--- config.mk ---
export PLATFORM = asap7
export DESIGN_NAME = vector_adder_sequencer
export DESIGN_NICKNAME = d
export VERILOG_FILES = /design/src/rtl/vector_adder_sequencer.sv
export SDC_FILE = /design/constraint.sdc
export NUM_CORES = 1
export LEC_CHECK = 0
export BUFFER_PORTS_ARGS = -buffer_cell BUFx2_ASAP7_75t_R
export CAP_MARGIN = 5
export CORE_ASPECT_RATIO = 0.75
export CORE_MARGIN = 1.2
export CORE_UTILIZATION = 37
export CORNER = BC
export CTS_CLUSTER_DIAMETER = 50
export DETAILED_ROUTE_END_ITERATION = 10
export SYNTH_ARGS = -nofsm -noshare
export SYNTH_HDL_FRONTEND = slang
export SYNTH_SLANG_ARGS = --single-unit
--- constraint.sdc ---
# times in ps, capacitances in fF
create_clock -name clk_i -period 430 [get_ports clk_i]
set_input_delay 21.5 -clock clk_i [delete_from_list [all_inputs] [get_ports clk_i]]
set_output_delay 21.5 -clock clk_i [all_outputs]
set_load 1 [all_outputs]
--- src/rtl/vector_adder_sequencer.sv ---
// vector_adder_sequencer: drives a byte-sliced 64-bit vector adder across one vl-element operation,
// streaming tail-zeroed sums or packing per-element carry/borrow-out bits into a mask.
module vector_adder_sequencer #(
  parameter int MAX_VL = 64
) (
  input  logic              clk_i,
  input  logic              rst_i,
  input  logic              start_i,
  input  logic [6:0]        vl_i,
  input  logic [1:0]        vsew_i,
  input  logic              add_sub_i,
  input  logic              compute_carry_i,
  input  logic              with_carry_borrow_i,
  input  logic              reversed_i,
  input  logic [MAX_VL-1:0] v0_i,
  output logic              busy_o,
  output logic              done_o,
  input  logic              opnd_valid_i,
  output logic              opnd_ready_o,
  input  logic [63:0]       vs2_data_i,
  input  logic [63:0]       vs1_data_i,
  output logic [63:0]       adder_vs2_o,
  output logic [63:0]       adder_vs1_o,
  output logic [7:0]        adder_vmask_o,
  output logic [1:0]        adder_vsew_o,
  output logic              adder_add_sub_o,
  output logic              adder_compute_carry_o,
  output logic              adder_with_carry_borrow_o,
  output logic              adder_reversed_o,
  input  logic [63:0]       adder_vd_i,
  output logic              res_valid_o,
  input  logic              res_ready_i,
  output logic [63:0]       res_data_o,
  output logic              res_last_o,
  output logic [MAX_VL-1:0] mask_o
);
  typedef enum logic [1:0] {IDLE, RUN, FINISH} state_t;
  state_t state_q, state_d;
  logic [6:0] vl_q, vl_d, b_q, b_d;
  logic [1:0] vsew_q, vsew_d;
  logic add_sub_q, add_sub_d, cc_q, cc_d, wcb_q, wcb_d, rev_q, rev_d;
  logic [MAX_VL-1:0] v0_q, v0_d, mask_q, mask_d;
  logic res_valid_q, res_valid_d, res_last_q, res_last_d;
  logic [63:0] res_data_q, res_data_d, keep;
  logic [1:0] sh;
  logic [3:0] epb;
  logic [7:0] beats, elem_ok, byte_ok, v0_sl, cbits;
  logic [9:0] base;
  logic accept, last_beat;
  assign sh = 2'd3 - vsew_q;
  assign epb = 4'd8 >> vsew_q;
  assign beats = (8'(vl_q) + 8'(epb) - 8'd1) >> sh;
  assign base = 10'(b_q) << sh;
  // elem_ok marks in-range element slots of this beat; byte_ok maps each byte to its element
  for (genvar i = 0; i < 8; i++) begin : g_lane
    assign elem_ok[i] = (4'(i) < epb) && (base + 10'(i) < 10'(vl_q));
    assign byte_ok[i] = (base + (10'(i) >> vsew_q)) < 10'(vl_q);
    assign keep[8*i +: 8] = {8{byte_ok[i]}};
  end
  assign v0_sl = 8'(v0_q >> base);
  assign cbits = adder_vd_i[7:0] & elem_ok;
  assign opnd_ready_o = (state_q == RUN) && (8'(b_q) < beats) && (cc_q || !res_valid_q || res_ready_i);
  assign accept = opnd_valid_i && opnd_ready_o;
  assign last_beat = 8'(b_q) == beats - 8'd1;
  assign busy_o = state_q != IDLE;
  assign done_o = state_q == FINISH;
  assign adder_vs2_o = vs2_data_i;
  assign adder_vs1_o = vs1_data_i;
  assign adder_vmask_o = {8{wcb_q}} & elem_ok & v0_sl;
  assign adder_vsew_o = vsew_q;
  assign adder_add_sub_o = add_sub_q;
  assign adder_compute_carry_o = cc_q;
  assign adder_with_carry_borrow_o = wcb_q;
  assign adder_reversed_o = rev_q;
  assign res_valid_o = res_valid_q;
  assign res_data_o = res_data_q;
  assign res_last_o = res_last_q;
  assign mask_o = mask_q;
  always_comb begin
    state_d = state_q;
    b_d = b_q;
    vl_d = vl_q;
    vsew_d = vsew_q;
    add_sub_d = add_sub_q;
    cc_d = cc_q;
    wcb_d = wcb_q;
    rev_d = rev_q;
    v0_d = v0_q;
    mask_d = mask_q;
    res_valid_d = res_valid_q && !res_ready_i;
    res_last_d = res_last_q && !res_ready_i;
    res_data_d = res_data_q;
    if (state_q == IDLE && start_i) begin
      vl_d = vl_i;
      vsew_d = vsew_i;
      add_sub_d = add_sub_i;
      cc_d = compute_carry_i;
      wcb_d = with_carry_borrow_i;
      rev_d = reversed_i;
      v0_d = v0_i;
      mask_d = '0;
      b_d = '0;
      state_d = vl_i == 7'd0 ? FINISH : RUN;
    end
    if (state_q == FINISH) state_d = IDLE;
    if (accept) begin
      b_d = b_q + 7'd1;
      if (cc_q) begin
        mask_d = mask_q | (MAX_VL'(cbits) << base);
        state_d = last_beat ? FINISH : state_d;
      end else begin
        res_valid_d = 1'b1;
        res_last_d = last_beat;
        res_data_d = adder_vd_i & keep;
      end
    end
    if (state_q == RUN && !cc_q && res_valid_q && res_ready_i && res_last_q) state_d = FINISH;
  end
  always_ff @(posedge clk_i or posedge rst_i) begin
    if (rst_i) begin
      state_q <= IDLE;
      b_q <= '0;
      vl_q <= '0;
      vsew_q <= '0;
      add_sub_q <= 1'b0;
      cc_q <= 1'b0;
      wcb_q <= 1'b0;
      rev_q <= 1'b0;
      v0_q <= '0;
      mask_q <= '0;
      res_valid_q <= 1'b0;
      res_last_q <= 1'b0;
      res_data_q <= '0;
    end else begin
      state_q <= state_d;
      b_q <= b_d;
      vl_q <= vl_d;
      vsew_q <= vsew_d;
      add_sub_q <= add_sub_d;
      cc_q <= cc_d;
      wcb_q <= wcb_d;
      rev_q <= rev_d;
      v0_q <= v0_d;
      mask_q <= mask_d;
      res_valid_q <= res_valid_d;
      res_last_q <= res_last_d;
      res_data_q <= res_data_d;
    end
  end
endmodule

# Word level (Yosys, flattened, before mapping)
# Cells that the tools add are included.
[word_totals]
out_inout_bits = 275
register_bits = 216
word_cells = 124
inputBits = 274
[classes]
n_lt_le_gt_ge = 25
n_shift = 13
reduce_logical = 28
bitwise_logic = 6
n_mux = 16
n_eq_ne = 3
addsub = 20
[op_table]
columns = ["operator", "count"]
rows = [
  ["$mux W64", 3],
  ["$lt A10 B7 Y1", 16],
  ["$add A10 B10 Y10", 8],
  ["$and A64 B64 Y64", 1],
  ["$or A64 B64 Y64", 1],
  ["$shl A8 B10 Y64", 1],
  ["$shr A64 B10 Y8", 1],
  ["$add A10 B3 Y10 const B", 4],
  ["$shr A3 B2 Y10 const A", 4],
  ["$and A8 B8 Y8", 3],
  ["$add A10 B2 Y10 const B", 2],
  ["$shr A1 B2 Y10 const A", 2],
  ["$shr A2 B2 Y10 const A", 2],
  ["$logic_and A1 B1 Y1", 18],
  ["$lt A3 B4 Y1 const A", 4],
  ["$sub A8 B1 Y8 const B", 2],
  ["$mux W2", 7],
  ["$mux W7", 2],
  ["$add A10 B1 Y10 const B", 1],
  ["$shl A7 B2 Y10", 1],
  ["$add A7 B4 Y8", 1],
  ["$eq A7 B8 Y1", 1],
  ["$lt A1 B4 Y1 const A", 2],
  ["$lt A2 B4 Y1 const A", 2],
  ["other kinds (15)", 22],
]

# Longest topological paths before layout
# Gate-level depths: netlist of run 1.
[depth]
word_depth = 10
ltp_mapped = 21

# Worst setup path before layout of run 1
# Ideal clock, no wire load.
[synth_path]
kind = "register -> register"
startpoint = "register vsew_q[0] (netlist: adder_vsew_o[0])"
endpoint = "register res_last_q (netlist: res_last_o)"
t_arrival_ps = 470.3
setup_ps = 14.7
path_slack_ps = -55.0
path_stages_with_launch = 22
required_time_ps = 415.3
n_path_buf = 4
cell_sequence = "DFFASRHQNx1 > BUFx6f > BUFx2 > BUFx2 > BUFx2 > OA21x2 > OAI21x1 > FAx1 > INVx1 > FAx1 > INVx1 > FAx1 > XNOR2x2 > XNOR2x2 > OA22x2 > AND3x1 > AND4x1 > XOR2x2 > NAND2x1 > AO32x1 > AOI211x1 > OA21x2"
[synth_via]
elab_chain_cells = 9
word_cells_on_any_way = 13
[synth_lines]
columns = ["element", "line_no", "text"]
rows = [
  ["from (decl)", "40", "logic [1:0] vsew_q, vsew_d;"],
  ["from (signal assigned)", "138", "vsew_q <= vsew_d;"],
  ["$shr A4 B2 Y4", "51", "assign epb = 4'd8 >> vsew_q;"],
  ["$add A7 B4 Y8", "52", "assign beats = (8'(vl_q) + 8'(epb) - 8'd1) >> sh;"],
  ["$sub A8 B1 Y8", "52", ""],
  ["$shr A8 B2 Y8 *", "52", ""],
  ["branches (longest 4 deep; another with $sub A8 B1 Y8)", "-", ""],
  ["$mux W1 *", "106", "if (accept) begin"],
  ["net res_last_d", "43", "logic res_valid_q, res_valid_d, res_last_q, res_last_d;"],
  ["to (signal assigned)", "146", "res_last_q <= res_last_d;"],
  ["to (decl)", "43", ""],
]
# Mark *: on every way through the listed nets, which the timed path passes.
# A chain may end at the register's enable or synchronous reset.

# Final worst setup path of run 1
# Ends and elaborated chain as after synthesis.

==> results of run 1 <==
per-layer routing:
metal | share of wire | vias to the layer above | global-route usage
M1 | - | 7987 | -
M5 | 0.047 | 136 | 0.0273
M6 | 0.0086 | 4 | 0.0105
M3 | 0.45 | 1788 | 0.212
M2 | 0.37 | 12200 | 0.271
M7 | 0 | - | 0
M4 | 0.13 | 410 | 0.0349
layout make-up:
cell class                      instances  share of cell area
Clock buffer                           21              0.0168
Clock inverter                          3             0.00174
Inverter                              187              0.0267
Multi-Input combinational cell       1234               0.418
Sequential cell                       216               0.263
Tap cell                              203              0.0190
Tie cell                              216              0.0304
Timing Repair Buffer                  879               0.224
synth_stat cells, drive strengths merged (9+ instances only):
cell and number:
BUF 271, DFFASRHQN 216, INV 187, OA21 148
AO21 142, OR3 142, NAND2 135, AND2 124
AND3 70, AO22 50, AO32 50, NOR2 47
OA211 47, OAI21 33, OR2 30, XNOR2 25
OAI22 24, AND4 21, AO221 20, OR4 20
AOI21 19, AOI211 13, AO211 11, MAJ 9
power by group through the flow:
| stage | Clock (mW) | Sequential (mW) | Combinational (mW) |
|---|---|---|---|
| 2_1_floorplan | 0 | 0.553 | 0.117 |
| 6_report | 0.628 | 0.540 | 0.214 |
| 5_1_grt | 0.655 | 0.541 | 0.225 |
| 4_1_cts | 0.633 | 0.541 | 0.210 |
| 3_3_place_gp | 0 | 0.553 | 0.131 |
| 3_5_place_dp | 0 | 0.553 | 0.131 |
flip-flops by register name, indices dropped and copies added, names as in the netlist:
register and count:
vl_q 7, adder_compute_carry_o 1, v0_q 64, state_q 2, res_valid_o 1, adder_vsew_o 2, adder_add_sub_o 1, adder_with_carry_borrow_o 1
res_data_o 64, adder_reversed_o 1, mask_o 64, b_q 7, res_last_o 1
worst max-delay path, delay by kind of cell (launching register included):
family	cells	cell delay [ps]
adders and majority gates	3	60
buffers and inverters	4	54
AOI/OAI and AO/OA	6	107
and+or+nand+nor	4	71
xor gates and xnor gates	3	80
DFF	1	46
path summary, 6_finish.rpt:
path / end / slack, ps / depth (start not counted)
min reg2reg: res_data_o[15]$_DFFE_PP0P_ / 38 / 1
min: res_data_o[1]$_DFFE_PP0P_ / -6 / 4
max: res_last_o$_DFF_PP0_ / -6 / 20
min in group clk_i: v0_q[62]$_DFFE_PP0P_ / 4 / 4
max in group asynchronous: v0_q[34]$_DFFE_PP0P_ / 290 / 5
max reg2reg: res_last_o$_DFF_PP0_ / -6 / 20
cell families (layout without fill, tap and decap cells):
logic type / Yosys count / after routing / synth area share
buffers and inverters: 458 / 1090 / 0.118
AOI/OAI and AO/OA: 584 / 584 / 0.282
DFF: 216 / 216 / 0.342
other: 1 / 216 / 0.000183
xor gates and xnor gates: 28 / 28 / 0.0188
adders and majority gates: 12 / 12 / 0.00749
and+or+nand+nor: 610 / 610 / 0.231
timing repair:
action                     in CTS  in global routing
gates cloned                    3                  3
setup endpoints to repair       9                 11
hold endpoints to repair      205                  3
setup buffers                  15                 44
hold buffers                  442                  1
resized for setup              32                 30
pin swaps                       9                 35
==> metrics, run 1 <==
htree depth 1; WL M4 roughly 1000 microns; slew margin rel. 0.186; Comb pwr share 0.155; Ys Warns 1; Starting Density 0.374; worst setup path start adder_vsew_o[0]$_DFFE_PP0P_; kind of critical path reg2reg; Worst-Margin Slew around 260 ps; # setup viols final 2; most common cell after layout, fill and taps aside BUFx2; first-pass GRT wire length 11.1 mm; DR iter-0 viols 513; Seq pwr share 0.391; failing checks hold timing, setup timing; Crit-path slowest cell DFFASRHQNx1; CP endpoint kind flip-flop; area delta synth->final 29.9%; Net Switching approximately 0.39 mW; Antenna Cells 0; Power Density 4450 mW/mm^2; TritonCTS sink count roughly 220; setup slack at placement 7.11 ps; drt total wl 7.63 mm; WL M3 3.42 mm; # IOs 549; min Tclk post-route 436 ps; Netlist cell types 50; via count approximately 23000; cell count after placement about 2400; Syn Area/Cell about 0.13 sq um; CP most frequent cell FAx1; status complete, but fails checks; Congestion Overflow GR 0; HP Class in2async; crit-path cells BUFx3 -> INVx3 -> OR3x1 -> OA21x2 -> OAI21x1 -> FAx1 -> INVx1 -> FAx1 -> INVx1 -> FAx1 -> XNOR2x2 -> XNOR2x2 -> OA22x2 -> AND3x1 -> AND4x1 -> XOR2x2 -> NAND2x1 -> AO32x1 -> AOI211x1 -> OA21x2; most frequent cells in the layout BUFx2 (734), DFFASRHQNx1 (216), TIEHIx1 (216); Pint between 0.9 and 1 mW; sequential element share of the synthesized area 0.342; number of global-route vias before repair around 20000; Req. time, crit path about 480 ps; Worst path max stage delay 46 ps; Syn Inst Count 1909; Die W 31.8 microns; Post-Syn Area approximately 240 sq um; Detailed Place HPWL roughly 5.5 mm; crit path max fanout 4; PnR worst setup slack -5.95 ps; DRT antenna net count 0; die area ~780 sq um; RePlAce Congestion around 0.62; Row Count slightly above 80; RSZ-0062 raised after global routing true; clock share of power 0.454; Hold WS -6.38 ps; Clock Latency Late Sink 66 ps; layout cell share with drive strength beyond 1 0.485; post-layout util 0.485; gr usage total 0.113; IO Port Bufs roughly 290; Synth Flop Type DFFASRHQNx1; placed instance area around 260 sq um; Vias/cell between 7 and 8; largest cells by area after synthesis DFFASRHQNx1 (34%), BUFx2 (7.9%), OA21x2 (6.3%); Die H about 24 microns; Storage cell area roughly 80 sq um; Sw Share 0.284; final-report hold violation count 3; IR drop worst, VDD approximately 3.3 mV; Longest Clk Path Bufs 3; Fmax ~2300 MHz; Worst-path clk slew between 10 and 15 ps; Setup Total Neg Slack -6.83 ps; WL per Instance about 2.6 microns; largest area contributor in the netlist DFFASRHQNx1; Async S/R FF share, synth 1.00; CTS tree done; Root Driver BUFx8; DRC Markers 0; Synth Register Bits about 220; Final Skew approximately 7.3 ps; period utilisation layout 1.01; max cap viols 0; TritonCTS Buffers 14; Startpoint Class flip-flop; Slew Limit Fails 0; largest net degree at the start of global routing 93; Total Power ~1.4 mW; WP data arrival between 400 and 500 ps; Reg-to-Reg Start adder_vsew_o[0]$_DFFE_PP0P_; drt pass-1 iters 4; P_leak 204 nW; non-filler cells, final between 2000 and 3000; Core Area approximately 640 sq um; Filler cells between 3000 and 4000; final instance area around 310 sq um; multi-input logic area roughly 130 sq um; WL M2 around 2.8 mm; post-synth top area share 0.342; fin nets slightly above 3000
No activity file was read; power rests on OpenSTA's default activity.
==> inputs of run 2 (changes only) <==
ABC_AREA = 1   (was default)
==> run 2 against run 1 <==
Compared with the run above: the run ends with slew limit, setup timing unresolved; synthesized area is 7.3% higher; clock skew decreased by 1.6 ps; utilization is 0.38 points lower; clock-buffer cell count unchanged; fmax about the same; die area is 6.7% higher; wire length shrank 1.0%; via count rose by 0.63%; first-iteration DRC count up 5.8%; sequential share of layout area decreased by 1.4 points.
==> metrics, run 2 <==
number of global-route vias before repair 20700 (was 20000); max cap viols 0 (unchanged); RePlAce Congestion 0.591 (was 0.619); Hold WS 2.80 ps (was -6.38 ps); Synth Register Bits 216 (unchanged); M2 usage 0.264 (was 0.271); Synth Flop Type DFFASRHQNx1 (unchanged); Setup Total Neg Slack -23.3 ps (was -6.83 ps); Clock Latency Late Sink 66 ps (about the same); htree depth 1 (unchanged); largest area contributor in the netlist DFFASRHQNx1 (unchanged); slew margin rel. -0.112 (was 0.186); WL per Instance 2.34 microns (was 2.58 microns); hold path depth 5; DR iter-0 viols 543 (was 513); failing checks slew limit, setup timing (was hold timing, setup timing); PnR worst setup slack -5.84 ps (was -5.95 ps); HP Class in2reg (was in2async); via count 22700 (was 22500); TritonCTS sink count 216 (unchanged); post-layout util 0.482 (was 0.485); WL M4 835 microns (was 995 microns); kind of critical path reg2out (was reg2reg); Die H 25.2 microns (was 24.4 microns); Die W 32.8 microns (was 31.8 microns); WL M3 3.37 mm (was 3.42 mm); Worst R2R Setup Slack 0.9 ps (was -6 ps); Syn Inst Count 2172 (was 1909); Congestion Overflow GR 0 (unchanged); Longest Clk Path Bufs 3 (unchanged); CP endpoint kind output port (was flip-flop); final-report hold violation count 0 (was 3); Post-Syn Area 257 sq um (was 239 sq um); min Tclk post-route 436 ps (about the same); Req. time, crit path 409 ps (was 481 ps); Worst-path clk slew 14 ps (was 13 ps); post-synth top area share 0.319 (was 0.342); Netlist cell types 42 (was 50); count leader, synth NOR2x1 (was BUFx2); Slew Limit Fails 40 (was 0); Fmax 2290 MHz (about the same); most frequent cells in the layout BUFx2 (746), NOR2x1 (284), AO21x1 (284) (was BUFx2 (734), DFFASRHQNx1 (216), TIEHIx1 (216)); M4 Usage GRT 0.0283 (was 0.0349); largest net degree at the start of global routing 97 (was 93); WP data arrival 414 ps (was 487 ps); drt pass-1 iters 4 (unchanged); Syn Area/Cell 0.118 sq um (was 0.125 sq um); status complete, but fails checks (unchanged); RSZ-0062 raised after global routing true (unchanged); Final Skew 5.73 ps (was 7.31 ps); sequential element share of the synthesized area 0.319 (was 0.342); # setup viols final 7 (was 2); Core Area 680 sq um (was 640 sq um); Worst-Margin Slew 356 ps (was 260 ps); Vias/cell 7.03 (was 7.61); fin nets 3286 (was 3025); final instance area 328 sq um (was 311 sq um); Async S/R FF share, synth 1.00 (unchanged); Startpoint Class flip-flop (unchanged); placed instance area 282 sq um (was 265 sq um); worst reg-to-reg path cell count 18 (was 20); Commonest cells post-synth NOR2x1 (297), AO21x1 (287), INVx1 (251) (was BUFx2 (260), DFFASRHQNx1 (216), INVx1 (185)); DRT antenna net count 0 (unchanged); Filler cells 3607 (was 3319); most common cell after layout, fill and taps aside BUFx2 (unchanged); GR Layer Usage M3 0.200 (was 0.212); die area 828 sq um (was 776 sq um); crit path max fanout 43 (was 4); GRT Max-Usage Layer M2 (unchanged); area delta synth->final 27.5% (was 29.9%); WL M2 2.97 mm (was 2.80 mm); first-pass GRT wire length 11.4 mm (was 11.1 mm); largest cells by area after synthesis DFFASRHQNx1 (32%), NOR2x1 (10%), AO21x1 (9.8%) (was DFFASRHQNx1 (34%), BUFx2 (7.9%), OA21x2 (6.3%)); Antenna Cells 0 (unchanged); layout cell share with drive strength beyond 1 0.397 (was 0.485); Root Driver BUFx8 (unchanged); drt total wl 7.56 mm (was 7.63 mm); Row Count 83 (was 81); period utilisation layout 1.01 (about the same); TritonCTS Buffers 14 (unchanged); Detailed Place HPWL 5.47 mm (was 5.49 mm); gr usage total 0.106 (was 0.113); Ys Warns 1 (unchanged); Starting Density 0.378 (was 0.374); DRC Markers 0 (unchanged); # IOs 549 (unchanged); CTS tree done (unchanged); IO Port Bufs 292 (unchanged)
## run 2: changes by cell type after synthesis, sizes merged, moves of 42 or more
| cell | previous run | this run |
|---|---|---|
| AO22 | 50 | 8 |
| AO21 | 142 | 297 |
| NOR2 | 47 | 306 |
| OR3 | 142 | 3 |
| OAI21 | 33 | 75 |
| INV | 187 | 263 |
| OA21 | 148 | 88 |
| AOI21 | 19 | 104 |
## run 2: repair_timing
action / 4_1_cts / 5_1_grt
resized for setup: 52 / 17
hold buffers: 456 / 2
endpoints found under the setup margin: 8 / 108
gates cloned: 4 / 1
setup buffers: 27 / 14
pin swaps: 23 / 21
hold endpoints to repair: 226 / 2
## run 2: cells by family (layout without fill, tap and decap cells)
family,Yosys count,after routing,synth area share
other cells,1,216,0.000170
buf+inv,524,1153,0.123
flops,216,216,0.319
simple gates,762,762,0.278
compound gates,629,629,0.255
fa+ha+maj,7,7,0.00443
xor+xnor,33,33,0.0206
## run 2: worst paths after layout
path                                              from                          to
setup reg to reg           adder_vsew_o[0]$_DFFE_PP0P_         mask_o[4]$_DFF_PP0_
hold / removal                                 v0_i[6]         v0_q[6]$_DFFE_PP0P_
min in group asynchronous                        rst_i        v0_q[19]$_DFFE_PP0P_
setup / recovery           adder_vsew_o[0]$_DFFE_PP0P_            adder_vmask_o[7]
max in group asynchronous                        rst_i        mask_o[13]$_DFF_PP0_
hold reg to reg             res_data_o[19]$_DFFE_PP0P_  res_data_o[19]$_DFFE_PP0P_
## run 2: critical path, cell delays in order (launching register included)
cell and delay [ps]:
DFFASRHQNx1 49, BUFx6f 19, BUFx3 18, NOR2x2 10, BUFx3 18, NAND2x2 13
INVx3 16, BUFx10 24, OAI21x1 15, OA21x2 18, AND2x2 16, AO21x2 21
AO21x1 16, OR4x1 26, AOI21x1 15, NOR3x1 12, BUFx3 17
## run 2: area by class of cell
| class | count | area (sq um) | area share |
|---|---|---|---|
| Clock buffer | 21 | 5.34 | 0.0163 |
| Clock inverter | 2 | 0.160 | 0.000490 |
| Inverter | 263 | 11.8 | 0.0361 |
| Multi-Input combinational cell | 1431 | 145 | 0.442 |
| Sequential cell | 216 | 81.9 | 0.250 |
| Tap cell | 208 | 6.07 | 0.0185 |
| Tie cell | 216 | 9.45 | 0.0288 |
| Timing Repair Buffer | 867 | 68.0 | 0.208 |
## run 2: routing by layer
metal,share of wire,vias to the layer above
M1,-,8437
M2,0.39,12200
M3,0.45,1473
M4,0.11,367
M5,0.041,130
M6,0.0086,6
M7,0,-
## run 2: per-stage QoR
step,worst slack (ps),cells
finish,-5.84,3224
global placement,9.31,2698
CTS,-6.96,3208
floorplan,1.30,2387
global route,-19.3,3224
detailed placement,4.90,2698
Power of run 2 is not shown: default switching activity piles up to over one toggle a cycle in this logic, so the estimate is an artifact.
==> inputs of run 3 (changes only) <==
SETUP_SLACK_MARGIN = 2.0   (was default)
==> run 3 against run 2 <==
Compared with the run above: the run still ends with slew limit, setup timing unresolved; global-route usage is the same; critical endpoint unchanged; critical path depth unchanged; clock skew up 0.28 ps; cell count about the same.
==> metrics, run 3 (synthesis gave the netlist of run 2 again) <==
Worst R2R Setup Slack 2 ps (was 0.9 ps); Detailed Place HPWL 5.47 mm (unchanged); Clock Latency Late Sink 65 ps (was 66 ps); largest net degree at the start of global routing 97 (unchanged); DRC Markers 0 (unchanged); CTS tree done (unchanged); Core Area 680 sq um (unchanged); Die W 32.8 microns (unchanged); max cap viols 0 (unchanged); Longest Clk Path Bufs 3 (unchanged); Reg-to-Reg Start adder_vsew_o[0]$_DFFE_PP0P_ (unchanged); Worst-Margin Slew 340 ps (was 356 ps); layout cell share with drive strength beyond 1 0.397 (about the same); Hold Path Origin v0_i[6] (unchanged); WHS Endpoint v0_q[6]$_DFFE_PP0P_ (unchanged); status complete, but fails checks (unchanged); htree depth 1 (unchanged); most frequent cells in the layout BUFx2 (746), NOR2x1 (284), AO21x1 (284) (unchanged); drt total wl 7.55 mm (was 7.56 mm); period utilisation layout 1.02 (was 1.01); most common cell after layout, fill and taps aside BUFx2 (unchanged); Congestion Overflow GR 0 (unchanged); kind of critical path reg2out (unchanged); WL M2 2.95 mm (was 2.97 mm); via count 22600 (was 22700); WL M3 3.38 mm (was 3.37 mm); Slew Limit Fails 34 (was 40); gr usage total 0.106 (unchanged); Die H 25.2 microns (unchanged); die area 828 sq um (unchanged); worst reg-to-reg path cell count 24 (was 18); HP Class in2reg (unchanged); IO Port Bufs 292 (unchanged); Vias/cell 7.00 (was 7.03); Hold WS 2.92 ps (was 2.80 ps); TritonCTS sink count 216 (unchanged); # IOs 549 (unchanged); Req. time, crit path 409 ps (about the same); Startpoint Class flip-flop (unchanged); # setup viols final 7 (unchanged); RSZ-0062 raised after global routing true (unchanged); RePlAce Congestion 0.591 (unchanged); crit path max fanout 43 (unchanged); slew margin rel. -0.0621 (was -0.112); area delta synth->final 27.6% (was 27.5%); WL M4 843 microns (was 835 microns); Fmax 2290 MHz (about the same); R2R Path End state_q[1]$_DFF_PP0_ (was mask_o[4]$_DFF_PP0_); hold path depth 5 (unchanged); TritonCTS Buffers 14 (unchanged); final-report hold violation count 0 (unchanged); Root Driver BUFx8 (unchanged); PnR worst setup slack -6.79 ps (was -5.84 ps); fin nets 3287 (was 3286); first-pass GRT wire length 11.4 mm (unchanged); Antenna Cells 0 (unchanged); WP data arrival 415 ps (was 414 ps); min Tclk post-route 437 ps (was 436 ps); failing checks slew limit, setup timing (unchanged); CP endpoint kind output port (unchanged); DRT antenna net count 0 (unchanged); DR iter-0 viols 507 (was 543); Starting Density 0.378 (unchanged); WL per Instance 2.34 microns (about the same); Row Count 83 (unchanged); drt pass-1 iters 4 (unchanged); Worst-path clk slew 14 ps (about the same); Final Skew 6.01 ps (was 5.73 ps); number of global-route vias before repair 20700 (unchanged)
## run 3: cell count changes in the layout (fill, tap and decap cells not counted)
cell / before / now
BUFx4f: 7 / 8
## run 3: how the worst max path moves through the flow
| stage | depth (start not counted) | slack, ps | to | start |
|---|---|---|---|---|
| after floorplan | 24 | 1 | state_q[0]$_DFF_PP0_ | adder_vsew_o[0]$_DFFE_PP0P_ |
| after global placement | 14 | 9 | res_data_o[22]$_DFFE_PP0P_ | adder_vsew_o[0]$_DFFE_PP0P_ |
| after detailed placement | 23 | 5 | state_q[0]$_DFF_PP0_ | adder_vsew_o[1]$_DFFE_PP0P_ |
| after CTS | 24 | -7 | state_q[0]$_DFF_PP0_ | adder_vsew_o[0]$_DFFE_PP0P_ |
| after global routing | 20 | -19 | adder_vmask_o[0] | adder_vsew_o[0]$_DFFE_PP0P_ |
| final | 16 | -7 | adder_vmask_o[7] | adder_vsew_o[0]$_DFFE_PP0P_ |
## run 3: worst max-delay path, cell delays in order, from the launching register on
cell	delay, ps
DFFASRHQNx1	49
BUFx6f	19
BUFx3	18
NOR2x2	10
BUFx3	18
NAND2x2	13
INVx3	15
BUFx10	23
OAI21x1	15
OA21x2	18
AND2x2	16
AO21x2	21
AO21x1	16
OR4x1	26
AOI21x1	15
NOR3x1	12
BUFx3	17
## run 3: stage by stage
| step | cell area [sq um] | utilization | setup WS (ps) | cells | setup TNS (ps) |
|---|---|---|---|---|---|
| after floorplan | 267 | - | 1.30 | 2387 | 0 |
| after global placement | 282 | 0.414 | 9.31 | 2698 | 0 |
| after detailed placement | 282 | 0.414 | 4.90 | 2698 | 0 |
| after CTS | 326 | 0.479 | -6.96 | 3208 | -44.6 |
| after global routing | 328 | 0.482 | -19.3 | 3225 | -180 |
| final | 328 | 0.482 | -6.79 | 3225 | -31.7 |
## run 3: what timing repair did
action	4_1_cts	5_1_grt
hold buffers	456	2
pin swaps	22	27
endpoints found under the setup margin	8	111
gates resized for setup	52	18
endpoints found under the hold margin	226	2
gates cloned	4	1
setup buffers	27	14
## run 3: layer usage
| layer | part of all wire | global-route usage | vias to the layer above |
|---|---|---|---|
| M5 | 0.040 | 0.0219 | 132 |
| M6 | 0.0090 | 0.0104 | 6 |
| M1 | - | - | 8439 |
| M7 | 0 | 0 | - |
| M4 | 0.11 | 0.0283 | 356 |
| M3 | 0.45 | 0.200 | 1449 |
| M2 | 0.39 | 0.264 | 12200 |
## run 3: final cells by class
cell class,count,area (sq um)
multi-input combinational,1431,145
clock inverter,2,0.160
inverter,263,11.8
fill,3606,352
tap,208,6.07
tie,216,9.45
timing repair buffer,868,68.1
sequential,216,81.9
clock buffer,21,5.34
Power of run 3 is left out for the same reason.
